[config.mk]
export PLATFORM = asap7
export DESIGN_NAME = oled_init_ctrl
export DESIGN_NICKNAME = d
export VERILOG_FILES = /design/src/rtl/oled_init_ctrl.sv
export SDC_FILE = /design/constraint.sdc
export NUM_CORES = 1
export LEC_CHECK = 0
export BUFFER_PORTS_ARGS = -buffer_cell BUFx2_ASAP7_75t_R
export CORE_MARGIN = 1.5
export CORE_UTILIZATION = 40
export CORNER = BC
export DETAILED_ROUTE_END_ITERATION = 6
export GPL_ROUTABILITY_DRIVEN = 0
export HOLD_SLACK_MARGIN = 12.0
export PLACE_DENSITY_LB_ADDON = 0.15
export SLEW_MARGIN = 40
export SYNTH_ARGS = -nofsm -noshare
export SYNTH_HDL_FRONTEND = slang
export SYNTH_SLANG_ARGS = --single-unit
[constraint.sdc]
# times in ps, capacitances in fF
create_clock -name clk -period 336 [get_ports clk]
set_input_delay 50.4 -clock clk [delete_from_list [all_inputs] [get_ports clk]]
set_output_delay 50.4 -clock clk [all_outputs]
set_load 5 [all_outputs]
[src/rtl/oled_init_ctrl.sv]
// Power-up sequencer for an SSD1306-class OLED: pulses the panel reset, then
// streams CMD_COUNT command bytes from the command RAM over 4-wire SPI (mode 0).
//
// state    | meaning
// IDLE     | waiting for start; done holds the result of the last run
// RES_LOW  | panel reset asserted
// RES_WAIT | panel reset released, settling before the first fetch
// FETCH    | command RAM read issued for the current index
// LATCH    | RAM output captured into the shift register
// SHIFT    | byte clocked out MSB first, chip select low
// GAP      | chip select high between bytes
// DONE     | last byte sent, flags updated on exit
module oled_init_ctrl #(
  parameter int CMD_COUNT       = 26,
  parameter int ADDR_WIDTH      = 5,
  parameter int CLK_DIV         = 4,
  parameter int RES_LOW_CYCLES  = 1000,
  parameter int RES_WAIT_CYCLES = 1000
) (
  input  logic                  clk,
  input  logic                  rst_n,
  input  logic                  start,
  output logic                  cmd_re_n,
  output logic [ADDR_WIDTH-1:0] cmd_addr,
  input  logic [7:0]            cmd_data,
  output logic                  oled_res_n,
  output logic                  oled_cs_n,
  output logic                  oled_dc,
  output logic                  oled_sclk,
  output logic                  oled_sdin,
  output logic                  busy,
  output logic                  done
);

  typedef enum logic [2:0] {
    S_IDLE, S_RES_LOW, S_RES_WAIT, S_FETCH, S_LATCH, S_SHIFT, S_GAP, S_DONE
  } state_t;

  localparam logic [ADDR_WIDTH-1:0] LAST_IDX = ADDR_WIDTH'(CMD_COUNT - 1);
  localparam logic [15:0] LOW_LOAD  = 16'(RES_LOW_CYCLES - 1);
  localparam logic [15:0] WAIT_LOAD = 16'(RES_WAIT_CYCLES - 1);
  localparam logic [15:0] DIV_LOAD  = 16'(CLK_DIV - 1);

  state_t                state, state_nxt;
  logic [15:0]           tmr, tmr_nxt;
  logic [2:0]            bit_cnt, bit_cnt_nxt;
  logic [7:0]            shreg, shreg_nxt;
  logic [ADDR_WIDTH-1:0] addr_nxt;
  logic                  re_n_nxt, res_n_nxt, cs_n_nxt, sclk_nxt, sdin_nxt;
  logic                  busy_nxt, done_nxt;

  always_ff @(posedge clk or negedge rst_n) begin
    if (!rst_n) begin
      state      <= S_IDLE;
      tmr        <= '0;
      bit_cnt    <= '0;
      shreg      <= '0;
      cmd_re_n   <= 1'b1;
      cmd_addr   <= '0;
      oled_res_n <= 1'b1;
      oled_cs_n  <= 1'b1;
      oled_dc    <= 1'b0;
      oled_sclk  <= 1'b0;
      oled_sdin  <= 1'b0;
      busy       <= 1'b0;
      done       <= 1'b0;
    end else begin
      state      <= state_nxt;
      tmr        <= tmr_nxt;
      bit_cnt    <= bit_cnt_nxt;
      shreg      <= shreg_nxt;
      cmd_re_n   <= re_n_nxt;
      cmd_addr   <= addr_nxt;
      oled_res_n <= res_n_nxt;
      oled_cs_n  <= cs_n_nxt;
      oled_dc    <= 1'b0;
      oled_sclk  <= sclk_nxt;
      oled_sdin  <= sdin_nxt;
      busy       <= busy_nxt;
      done       <= done_nxt;
    end
  end

  always_comb begin
    state_nxt   = state;
    tmr_nxt     = tmr;
    bit_cnt_nxt = bit_cnt;
    shreg_nxt   = shreg;
    re_n_nxt    = cmd_re_n;
    addr_nxt    = cmd_addr;
    res_n_nxt   = oled_res_n;
    cs_n_nxt    = oled_cs_n;
    sclk_nxt    = oled_sclk;
    sdin_nxt    = oled_sdin;
    busy_nxt    = busy;
    done_nxt    = done;
    case (state)
      S_IDLE: begin
        if (start) begin
          state_nxt = S_RES_LOW;
          busy_nxt  = 1'b1;
          done_nxt  = 1'b0;
          addr_nxt  = '0;
          res_n_nxt = 1'b0;
          tmr_nxt   = LOW_LOAD;
        end
      end
      S_RES_LOW: begin
        if (tmr == 16'd0) begin
          state_nxt = S_RES_WAIT;
          res_n_nxt = 1'b1;
          tmr_nxt   = WAIT_LOAD;
        end else begin
          tmr_nxt = tmr - 16'd1;
        end
      end
      S_RES_WAIT: begin
        if (tmr == 16'd0) begin
          state_nxt = S_FETCH;
          re_n_nxt  = 1'b0;
        end else begin
          tmr_nxt = tmr - 16'd1;
        end
      end
      S_FETCH: begin
        state_nxt = S_LATCH;
        re_n_nxt  = 1'b1;
      end
      S_LATCH: begin
        // MSB goes straight to the pin; the rest waits in the shift register
        state_nxt   = S_SHIFT;
        shreg_nxt   = {cmd_data[6:0], 1'b0};
        sdin_nxt    = cmd_data[7];
        cs_n_nxt    = 1'b0;
        sclk_nxt    = 1'b0;
        bit_cnt_nxt = 3'd7;
        tmr_nxt     = DIV_LOAD;
      end
      S_SHIFT: begin
        if (tmr == 16'd0) begin
          tmr_nxt = DIV_LOAD;
          if (!oled_sclk) begin
            sclk_nxt = 1'b1;
          end else if (bit_cnt == 3'd0) begin
            state_nxt = S_GAP;
            cs_n_nxt  = 1'b1;
            sclk_nxt  = 1'b0;
          end else begin
            sclk_nxt    = 1'b0;
            sdin_nxt    = shreg[7];
            shreg_nxt   = {shreg[6:0], 1'b0};
            bit_cnt_nxt = bit_cnt - 3'd1;
          end
        end else begin
          tmr_nxt = tmr - 16'd1;
        end
      end
      S_GAP: begin
        if (tmr == 16'd0) begin
          if (cmd_addr == LAST_IDX) begin
            state_nxt = S_DONE;
          end else begin
            state_nxt = S_FETCH;
            addr_nxt  = cmd_addr + 1'b1;
            re_n_nxt  = 1'b0;
          end
        end else begin
          tmr_nxt = tmr - 16'd1;
        end
      end
      S_DONE: begin
        state_nxt = S_IDLE;
        busy_nxt  = 1'b0;
        done_nxt  = 1'b1;
      end
      default: state_nxt = S_IDLE;
    endcase
  end

endmodule

==> qor.txt, run 1 <==
core area: 87.2 sq um
clk buf depth: 2
TNS Setup: 0 ps
Int Pwr: 167 uW
Mean Syn Cell Area: 0.139 sq um
placed cell areas: 41.0 sq um
CP endpoint kind: flip-flop
Final Util: 47.7%
post-route ant nets: 0
H-tree levels: 2
CP Max Fanout: 14
first-pass GRT wire length: 1.13 mm
post-synthesis adder-cell area fraction: 0%
Clock Skews: 3.57 ps
distinct cell type count of the synthesized netlist: 32
Tot GR Track Use: 5.28%
Slew Limit Fails: 0
top_reg_cell synth: DFFASRHQNx1
Setup violations, final: 0
worst-path cell chain: AND4x1, AND4x1, OAI22x1, AND5x1, AOI211x1
Post-CTS Hold Buffers: 0
Clk pin slew, worst setup/hold paths: 26 ps
I/O Pins: 24
postcts setup bufs: 0
# rows: 34
total number of vias: 2,645
RSZ-0062 raised after global routing: no
CP bufs+invs: 0
ys async rst share: 100%
# diodes: 0
fin nets: 332
synthesized-area fraction occupied by ao, oa, aoi and oai cells: 25.6%
Worst Hold Class: in -> async
Comb pwr share: 5.9%
Crit Path Class: reg -> reg
R2R setup slack: 62 ps
Tcrit/Tclk final: 81.7%
Slew @ Worst Pin: 105 ps
clock group share of total power: 40.3%
max-cap violation count: 0
HPWL after DPL: 513 um
most frequent cells in the layout: DFFASRHQNx1, TIEHIx1, INVx1, BUFx2, NAND2x1
total gr overflow: 0
Initial Util: 41.7%
Final Cell Area: 41.6 sq um
vias in the first global route: 2,335
CP max-delay cell: AND4x1
main combinational cell family by area after synthesis: compound AO/OA/AOI/OAI gates
cell mode on critical path: AND4x1
Peak Freq: 3.64 GHz
Slew HR: 67.2%
xor and xnor area share after synthesis: 0.441%
pre-CTS setup slack: 68.5 ps
Final min period: 274 ps
area share of the largest cell type after synthesis: 42.7%
vias per cell: 6.80
worst path arrival time: 301 ps
final hold vios: 0
final wirelength: 699 um
DRC: 0
# fillers: 462
register bit total from synthesis: 41
CTS sink count: 41
Simple-Gate Fraction of Synth Area: 24.5%
Final WS setup: 61.5 ps
cell family with the largest share of critical-path delay: simple AND/OR/NAND/NOR gates
Port Buf Inserts: 22
cell area power density: 5650 mW/mm^2
DIE HEIGHT: 12.5 um
synth top area cells: DFFASRHQNx1, NAND2x1, AND3x1
CTS buffer count: 5
largest net degree at the start of global routing: 25
post-synth top area cell: DFFASRHQNx1
Die ar.: 157 sq um
Synth Instances: 261
status: complete, no violations
Area Growth Syn to Fin: 14.2%
startpoint types: flip-flop
1st-iter DRT viols: 74
Worst-Skew Late Latency: 39 ps
leakage power: 24.2 nW
mapped cell area: 36.4 sq um
Reg power frac: 53.8%
Gates resized, CTS repair: 0
routed length per instance: 1.80 um
CP peak stage delay: 60 ps
CTS tree: done
sw frac: 28.9%
DR pass1 iterations: 4
synth warn: 1
Clock Root Buffer: BUFx2
share of cells above drive strength 1: 21.5%
die width: 12.5 um
P_sw: 67.8 uW
Max VDD drop: 1970 uV
post-synthesis sequential area ratio: 42.7%
CP required: 362 ps
==> power groups by stage <==
stage | clock network [mW] | registers [mW] | logic, mW
floorplan | 0 | 0.131 | 0.00646
global placement | 0 | 0.131 | 0.0137
detailed placement | 0 | 0.131 | 0.0138
CTS | 0.0964 | 0.126 | 0.0138
global route | 0.101 | 0.126 | 0.0149
finish | 0.0947 | 0.126 | 0.0138
==> logic make-up (layout without fill, tap and decap cells) <==
kind of cell              Yosys count  in the layout
DFF                                41             41
AOI/OAI and AO/OA                  83             83
xor gates and xnor gates            1              1
other                               2             42
and+or+nand+nor                    93             93
buffers and inverters              41             61
==> synth_stat cells (all sizes together), types with 4 or more instances <==
cell type and n:
AOI21 12, OA211 8, NAND2 23, NOR2 4
AND4 15, AO21 21, OAI21 10, OR4 4
DFFASRHQN 41, BUF 13, OA22 4, OAI22 4
OR2 4, OA21 15, AND3 22, INV 28
OR3 10
==> sequential cells by signal, indices dropped and copies added, names as in the netlist <==
name	flops
oled_sclk	1
state	3
oled_sdin	1
done	1
bit_cnt	3
busy	1
oled_cs_n	1
shreg	7
tmr	16
oled_res_n	1
cmd_re_n	1
cmd_addr	5
==> worst paths after layout <==
check | from | endpoint | cells after the start
max | tmr[8]$_DFFE_PN0P_ | tmr[9]$_DFFE_PN0P_ | 5
min | rst_n | tmr[2]$_DFFE_PN0P_ | 1
max reg2reg | tmr[8]$_DFFE_PN0P_ | tmr[9]$_DFFE_PN0P_ | 5
min reg2reg | tmr[15]$_DFFE_PN0P_ | tmr[15]$_DFFE_PN0P_ | 1
max in group asynchronous | rst_n | bit_cnt[1]$_DFFE_PN0P_ | 2
min in group clk | cmd_data[0] | shreg[1]$_DFFE_PN0P_ | 2
==> per-stage QoR <==
step                hold slack [ps]  std cells  total power [mW]
floorplan                      24.6        301             0.137
global placement               38.4        382             0.144
detailed placement             38.8        382             0.144
CTS                            19.6        389             0.237
global route                   18.6        389             0.243
finish                         19.2        389             0.235
==> routing by layer <==
metal  vias to the layer above  global-route usage (%)  wire [um]
M3                         116                    9.91        324
M2                        1495                    13.0        314
M1                        1012                       -          -
M4                          22                    1.60         42
M7                           -                       0          0
M5                           0                    1.27         17
M6                           0                       0          0
==> cell type report <==
class	instances	area [sq um]	share of cell area, %
sequential	41	15.5	37.4
timing repair buffer	26	1.95	4.70
inverter	28	1.22	2.95
tie	42	1.84	4.42
clock buffer	7	0.612	1.47
multi-input combinational	177	18.4	44.3
tap	68	1.98	4.77
(Power assumes the default switching activity.)
==> run 2: changes to the inputs <==
- clock period: 336 -> 250 ps (I/O delays scaled with it)
==> qor.txt, run 2 (synthesis gave the netlist of run 1 again) <==
DIE HEIGHT: 12.5 um
H-tree levels: 2
Max VDD drop: 2140 uV
hold path endpoint: oled_res_n$_DFFE_PN1P_
CP Max Fanout: 20
final hold vios: 0
post-route insts no fill: 399
Final min period: 234 ps
startpoint types: flip-flop
CP bufs+invs: 1
total gr overflow: 0
Top reg by flops: tmr
Fin Hold WS: 20.2 ps
CP peak stage delay: 57 ps
Comb pwr share: 5.9%
TNS Setup: 0 ps
CTS buffer count: 5
post-route ant nets: 0
clk buf depth: 2
Largest regs: tmr x16, shreg x7, cmd_addr x5
final wirelength: 692 um
RSZ-0062 raised after global routing: no
status: complete, no violations
cell area power density: 7620 mW/mm^2
Gates resized, CTS repair: 0
largest net degree at the start of global routing: 32
reg2reg end: tmr[9]$_DFFE_PN0P_
most frequent cells in the layout: DFFASRHQNx1, TIEHIx1, BUFx2
DR WL M4: 47 um
cell family with the largest share of critical-path delay: simple AND/OR/NAND/NOR gates
routed length per instance: 1.73 um
Die ar.: 157 sq um
Crit Path Class: reg -> reg
Slew HR: 66.5%
Hold Startpoint: start
CTS tree: done
fin nets: 341
worst-path cell chain: AND4x1, AND4x1, BUFx6f, OAI22x1, AND5x1, AOI211x1
# diodes: 0
clock group share of total power: 41.5%
M3 wire len: 339 um
Worst-Skew Late Latency: 40 ps
Final WS setup: 16.1 ps
Reg2Reg Launch Point: tmr[3]$_DFFE_PN0P_
Reg power frac: 52.5%
Slew @ Worst Pin: 107 ps
1st-iter DRT viols: 57
I/O Pins: 24
M2 WL: 288 um
DR pass1 iterations: 3
vias per cell: 6.65
P_sw: 96.2 uW
hold path depth: 3
# rows: 34
# fillers: 460
Peak Freq: 4.27 GHz
share of cells above drive strength 1: 23.9%
Int Pwr: 227 uW
CTS sink count: 41
HPWL after DPL: 512 um
cell mode on critical path: AND4x1
CP max-delay cell: DFFASRHQNx1
core area: 87.2 sq um
Worst Hold Class: in -> reg
Clock Root Buffer: BUFx2
max reg flops: 16
Setup violations, final: 0
max-cap violation count: 0
CP required: 277 ps
Clock Skews: 3.53 ps
first-pass GRT wire length: 1.15 mm
Port Buf Inserts: 22
Slew Limit Fails: 0
Area Growth Syn to Fin: 16.7%
R2R setup slack: 16 ps
Initial Util: 41.7%
die width: 12.5 um
Reg2Reg Depth: 6
sw frac: 29.7%
pre-CTS setup slack: 19.8 ps
worst path arrival time: 261 ps
Clk pin slew, worst setup/hold paths: 26 ps
leakage power: 25.4 nW
Tot GR Track Use: 5.40%
Placed Instances: 389
total number of vias: 2,652
Tcrit/Tclk final: 93.6%
DRC: 0
vias in the first global route: 2,449
CP endpoint kind: flip-flop
==> run 2: cell count changes in the layout (fill, tap and decap cells not counted), sizes merged <==
cell,previous run,this run
BUF,33,42
INV,28,29
==> run 2: worst max-delay path by stage <==
stage	endpoint	cells past startpoint	slack [ps]	startpoint
6_report	tmr[9]$_DFFE_PN0P_	6	16	tmr[3]$_DFFE_PN0P_
5_1_grt	tmr[9]$_DFFE_PN0P_	6	9	tmr[9]$_DFFE_PN0P_
4_1_cts	tmr[9]$_DFFE_PN0P_	6	17	tmr[9]$_DFFE_PN0P_
3_5_place_dp	tmr[9]$_DFFE_PN0P_	6	20	tmr[9]$_DFFE_PN0P_
3_3_place_gp	tmr[9]$_DFFE_PN0P_	6	21	tmr[9]$_DFFE_PN0P_
2_1_floorplan	cmd_addr[4]$_DFFE_PN0P_	6	42	tmr[8]$_DFFE_PN0P_
==> run 2: layout make-up <==
cell class	instances	area, sq um	share of cell area, %
clock buffers	7	0.612	1.44
clock inverters	1	0.0729	0.172
inverters	28	1.22	2.88
multi-input cells	177	18.4	43.4
flip-flops and latches	41	15.5	36.6
well taps	68	1.98	4.67
tie cells	42	1.84	4.33
repair buffers	35	2.77	6.52
==> run 2: worst register-to-register path, stage delays in order (launching register included) <==
cell and delay (ps):
DFFASRHQNx1 57, AND4x1 31, AND4x1 26, BUFx6f 20
OAI22x1 41, AND5x1 36, AOI211x1 10
==> run 2: through the flow <==
step           power [mW]  utilization (%)  instance area, sq um
6_report            0.324             48.7                  42.5
2_1_floorplan       0.184                -                  38.2
3_5_place_dp        0.194             47.7                  41.6
4_1_cts             0.328             48.7                  42.5
3_3_place_gp        0.194             47.7                  41.6
5_1_grt             0.336             48.7                  42.5
==> run 2: routing by layer <==
| metal | vias to the layer above | share of wire (%) | track usage (%) |
|---|---|---|---|
| M1 | 1031 | - | - |
| M2 | 1493 | 42 | 12.5 |
| M3 | 108 | 49 | 10.7 |
| M4 | 20 | 6.8 | 1.68 |
| M5 | 0 | 2.5 | 1.42 |
| M6 | 0 | 0 | 0 |
| M7 | - | 0 | 0 |
==> run 2: power by group through the flow <==
stage | registers, mW | logic [mW] | clock network (mW)
6_report | 0.170 | 0.0192 | 0.134
5_1_grt | 0.170 | 0.0207 | 0.145
4_1_cts | 0.170 | 0.0192 | 0.139
3_5_place_dp | 0.176 | 0.0185 | 0
3_3_place_gp | 0.176 | 0.0185 | 0
2_1_floorplan | 0.176 | 0.00868 | 0
==> run 2: what timing repair did <==
| action | in CTS | in global routing |
|---|---|---|
| hold endpoints to repair | 2 | 0 |
| hold buffers | 2 | 0 |
| setup buffers | 0 | 0 |
==> run 3: changes to the inputs <==
- CELL_PAD_IN_SITES_DETAIL_PLACEMENT: default -> 2
- CELL_PAD_IN_SITES_GLOBAL_PLACEMENT: default -> 2
- CORE_UTILIZATION: 40 -> 37
- RECOVER_POWER: default -> 100
==> qor.txt, run 3 (synthesis gave the netlist of run 1 again) <==
status: complete, no violations
total gr overflow: 0
Crit Path Class: reg -> reg
CP required: 276 ps
Peak Freq: 4.24 GHz
DRC: 0
Gates resized, CTS repair: 0
Die ar.: 167 sq um
first-pass GRT wire length: 1.31 mm
1st-iter DRT viols: 53
Max VDD drop: 2360 uV
Clock Skews: 4.42 ps
max reg flops: 16
Top reg by flops: tmr
H-tree levels: 2
post-route insts no fill: 401
# diodes: 0
# rows: 36
leakage power: 25.0 nW
Tot GR Track Use: 6.06%
Slew Limit Fails: 0
CTS tree: done
cell area power density: 7550 mW/mm^2
clk buf depth: 2
Placed Instances: 392
sw frac: 29.5%
total number of vias: 2,748
post-route ant nets: 0
Largest regs: tmr x16, shreg x7, cmd_addr x5
placed cell areas: 41.7 sq um
TNS Setup: 0 ps
most frequent cells in the layout: DFFASRHQNx1, TIEHIx1, BUFx2
DR pass1 iterations: 2
I/O Pins: 24
Tcrit/Tclk final: 94.3%
Int Pwr: 225 uW
postcts setup bufs: 0
final wirelength: 816 um
Slew @ Worst Pin: 111 ps
Initial Util: 37.9%
Slew HR: 65.4%
clock group share of total power: 40.6%
Comb pwr share: 6.1%
worst path arrival time: 262 ps
Worst-Skew Late Latency: 40 ps
Fin Hold WS: 21.3 ps
vias in the first global route: 2,630
CTS sink count: 41
fin nets: 340
Clock Root Buffer: BUFx2
Clk pin slew, worst setup/hold paths: 28 ps
final hold vios: 0
RSZ-0062 raised after global routing: no
startpoint types: flip-flop
CP Max Fanout: 20
CTS buffer count: 5
Port Buf Inserts: 22
Final min period: 236 ps
Setup violations, final: 0
CP endpoint kind: flip-flop
max-cap violation count: 0
Reg power frac: 53.3%
HPWL after DPL: 605 um
share of cells above drive strength 1: 23.1%
vias per cell: 6.85
DIE HEIGHT: 12.9 um
core area: 96.1 sq um
Worst Hold Class: in -> reg
routed length per instance: 2.03 um
largest net degree at the start of global routing: 32
Final Cell Area: 42.3 sq um
Area Growth Syn to Fin: 16.1%
die width: 12.9 um
P_sw: 94.1 uW
-- run 3: cell types whose count changed in the layout (fill, tap and decap cells not counted), sizes merged --
| cell | previous run | this run |
|---|---|---|
| BUF | 42 | 41 |
| INV | 29 | 28 |
-- run 3: cell type report --
type	count	area, sq um
Fill cell	622	53.8
Multi-Input combinational cell	177	18.3
Sequential cell	41	15.5
Timing Repair Buffer	34	2.62
Tap cell	72	2.10
Tie cell	42	1.84
Inverter	28	1.22
Clock buffer	7	0.612
-- run 3: what timing repair did --
| action | 4_1_cts | 5_1_grt |
|---|---|---|
| endpoints found under the hold margin | 1 | 2 |
| hold buffers | 1 | 1 |
| setup endpoints to repair | 0 | 0 |
-- run 3: stage by stage --
step	worst slack [ps]	power (mW)	util, %
3_5_place_dp	19.2	0.195	43.4
6_report	14.3	0.319	44.0
3_3_place_gp	21.3	0.194	43.4
4_1_cts	16.3	0.323	44.1
2_1_floorplan	41.5	0.184	-
5_1_grt	8.30	0.331	44.0
-- run 3: critical path: stages (launching register included) --
cell,delay (ps)
DFFASRHQNx1,57
AND4x1,32
AND4x1,26
BUFx6f,21
OAI22x1,38
AND5x1,35
AOI211x1,10
-- run 3: power groups by stage --
stage | registers (mW) | logic (mW) | clock network (mW)
3_3_place_gp | 0.176 | 0.0187 | 0
4_1_cts | 0.170 | 0.0191 | 0.134
2_1_floorplan | 0.176 | 0.00868 | 0
5_1_grt | 0.170 | 0.0210 | 0.140
6_report | 0.170 | 0.0195 | 0.130
3_5_place_dp | 0.176 | 0.0188 | 0
-- run 3: worst paths after layout --
| path | depth (start not counted) | start | to | slack [ps] |
|---|---|---|---|---|
| min in group asynchronous | 2 | rst_n | shreg[5]$_DFFE_PN0P_ | 23 |
| worst min register to register | 1 | tmr[15]$_DFFE_PN0P_ | tmr[15]$_DFFE_PN0P_ | 39 |
| worst max-delay path | 6 | tmr[3]$_DFFE_PN0P_ | tmr[9]$_DFFE_PN0P_ | 14 |
| max in group asynchronous | 3 | rst_n | tmr[13]$_DFFE_PN0P_ | 161 |
| worst min-delay path | 3 | start | oled_res_n$_DFFE_PN1P_ | 21 |
| worst max register to register | 6 | tmr[3]$_DFFE_PN0P_ | tmr[9]$_DFFE_PN0P_ | 14 |
-- run 3: per-layer routing --
metal | wire (um) | global-route usage, % | vias up
M7 | 0 | 0 | -
M6 | 0 | 0 | 0
M5 | 20 | 1.38 | 0
M4 | 38 | 1.65 | 20
M3 | 404 | 12.0 | 89
M2 | 352 | 14.5 | 1611
M1 | - | - | 1028
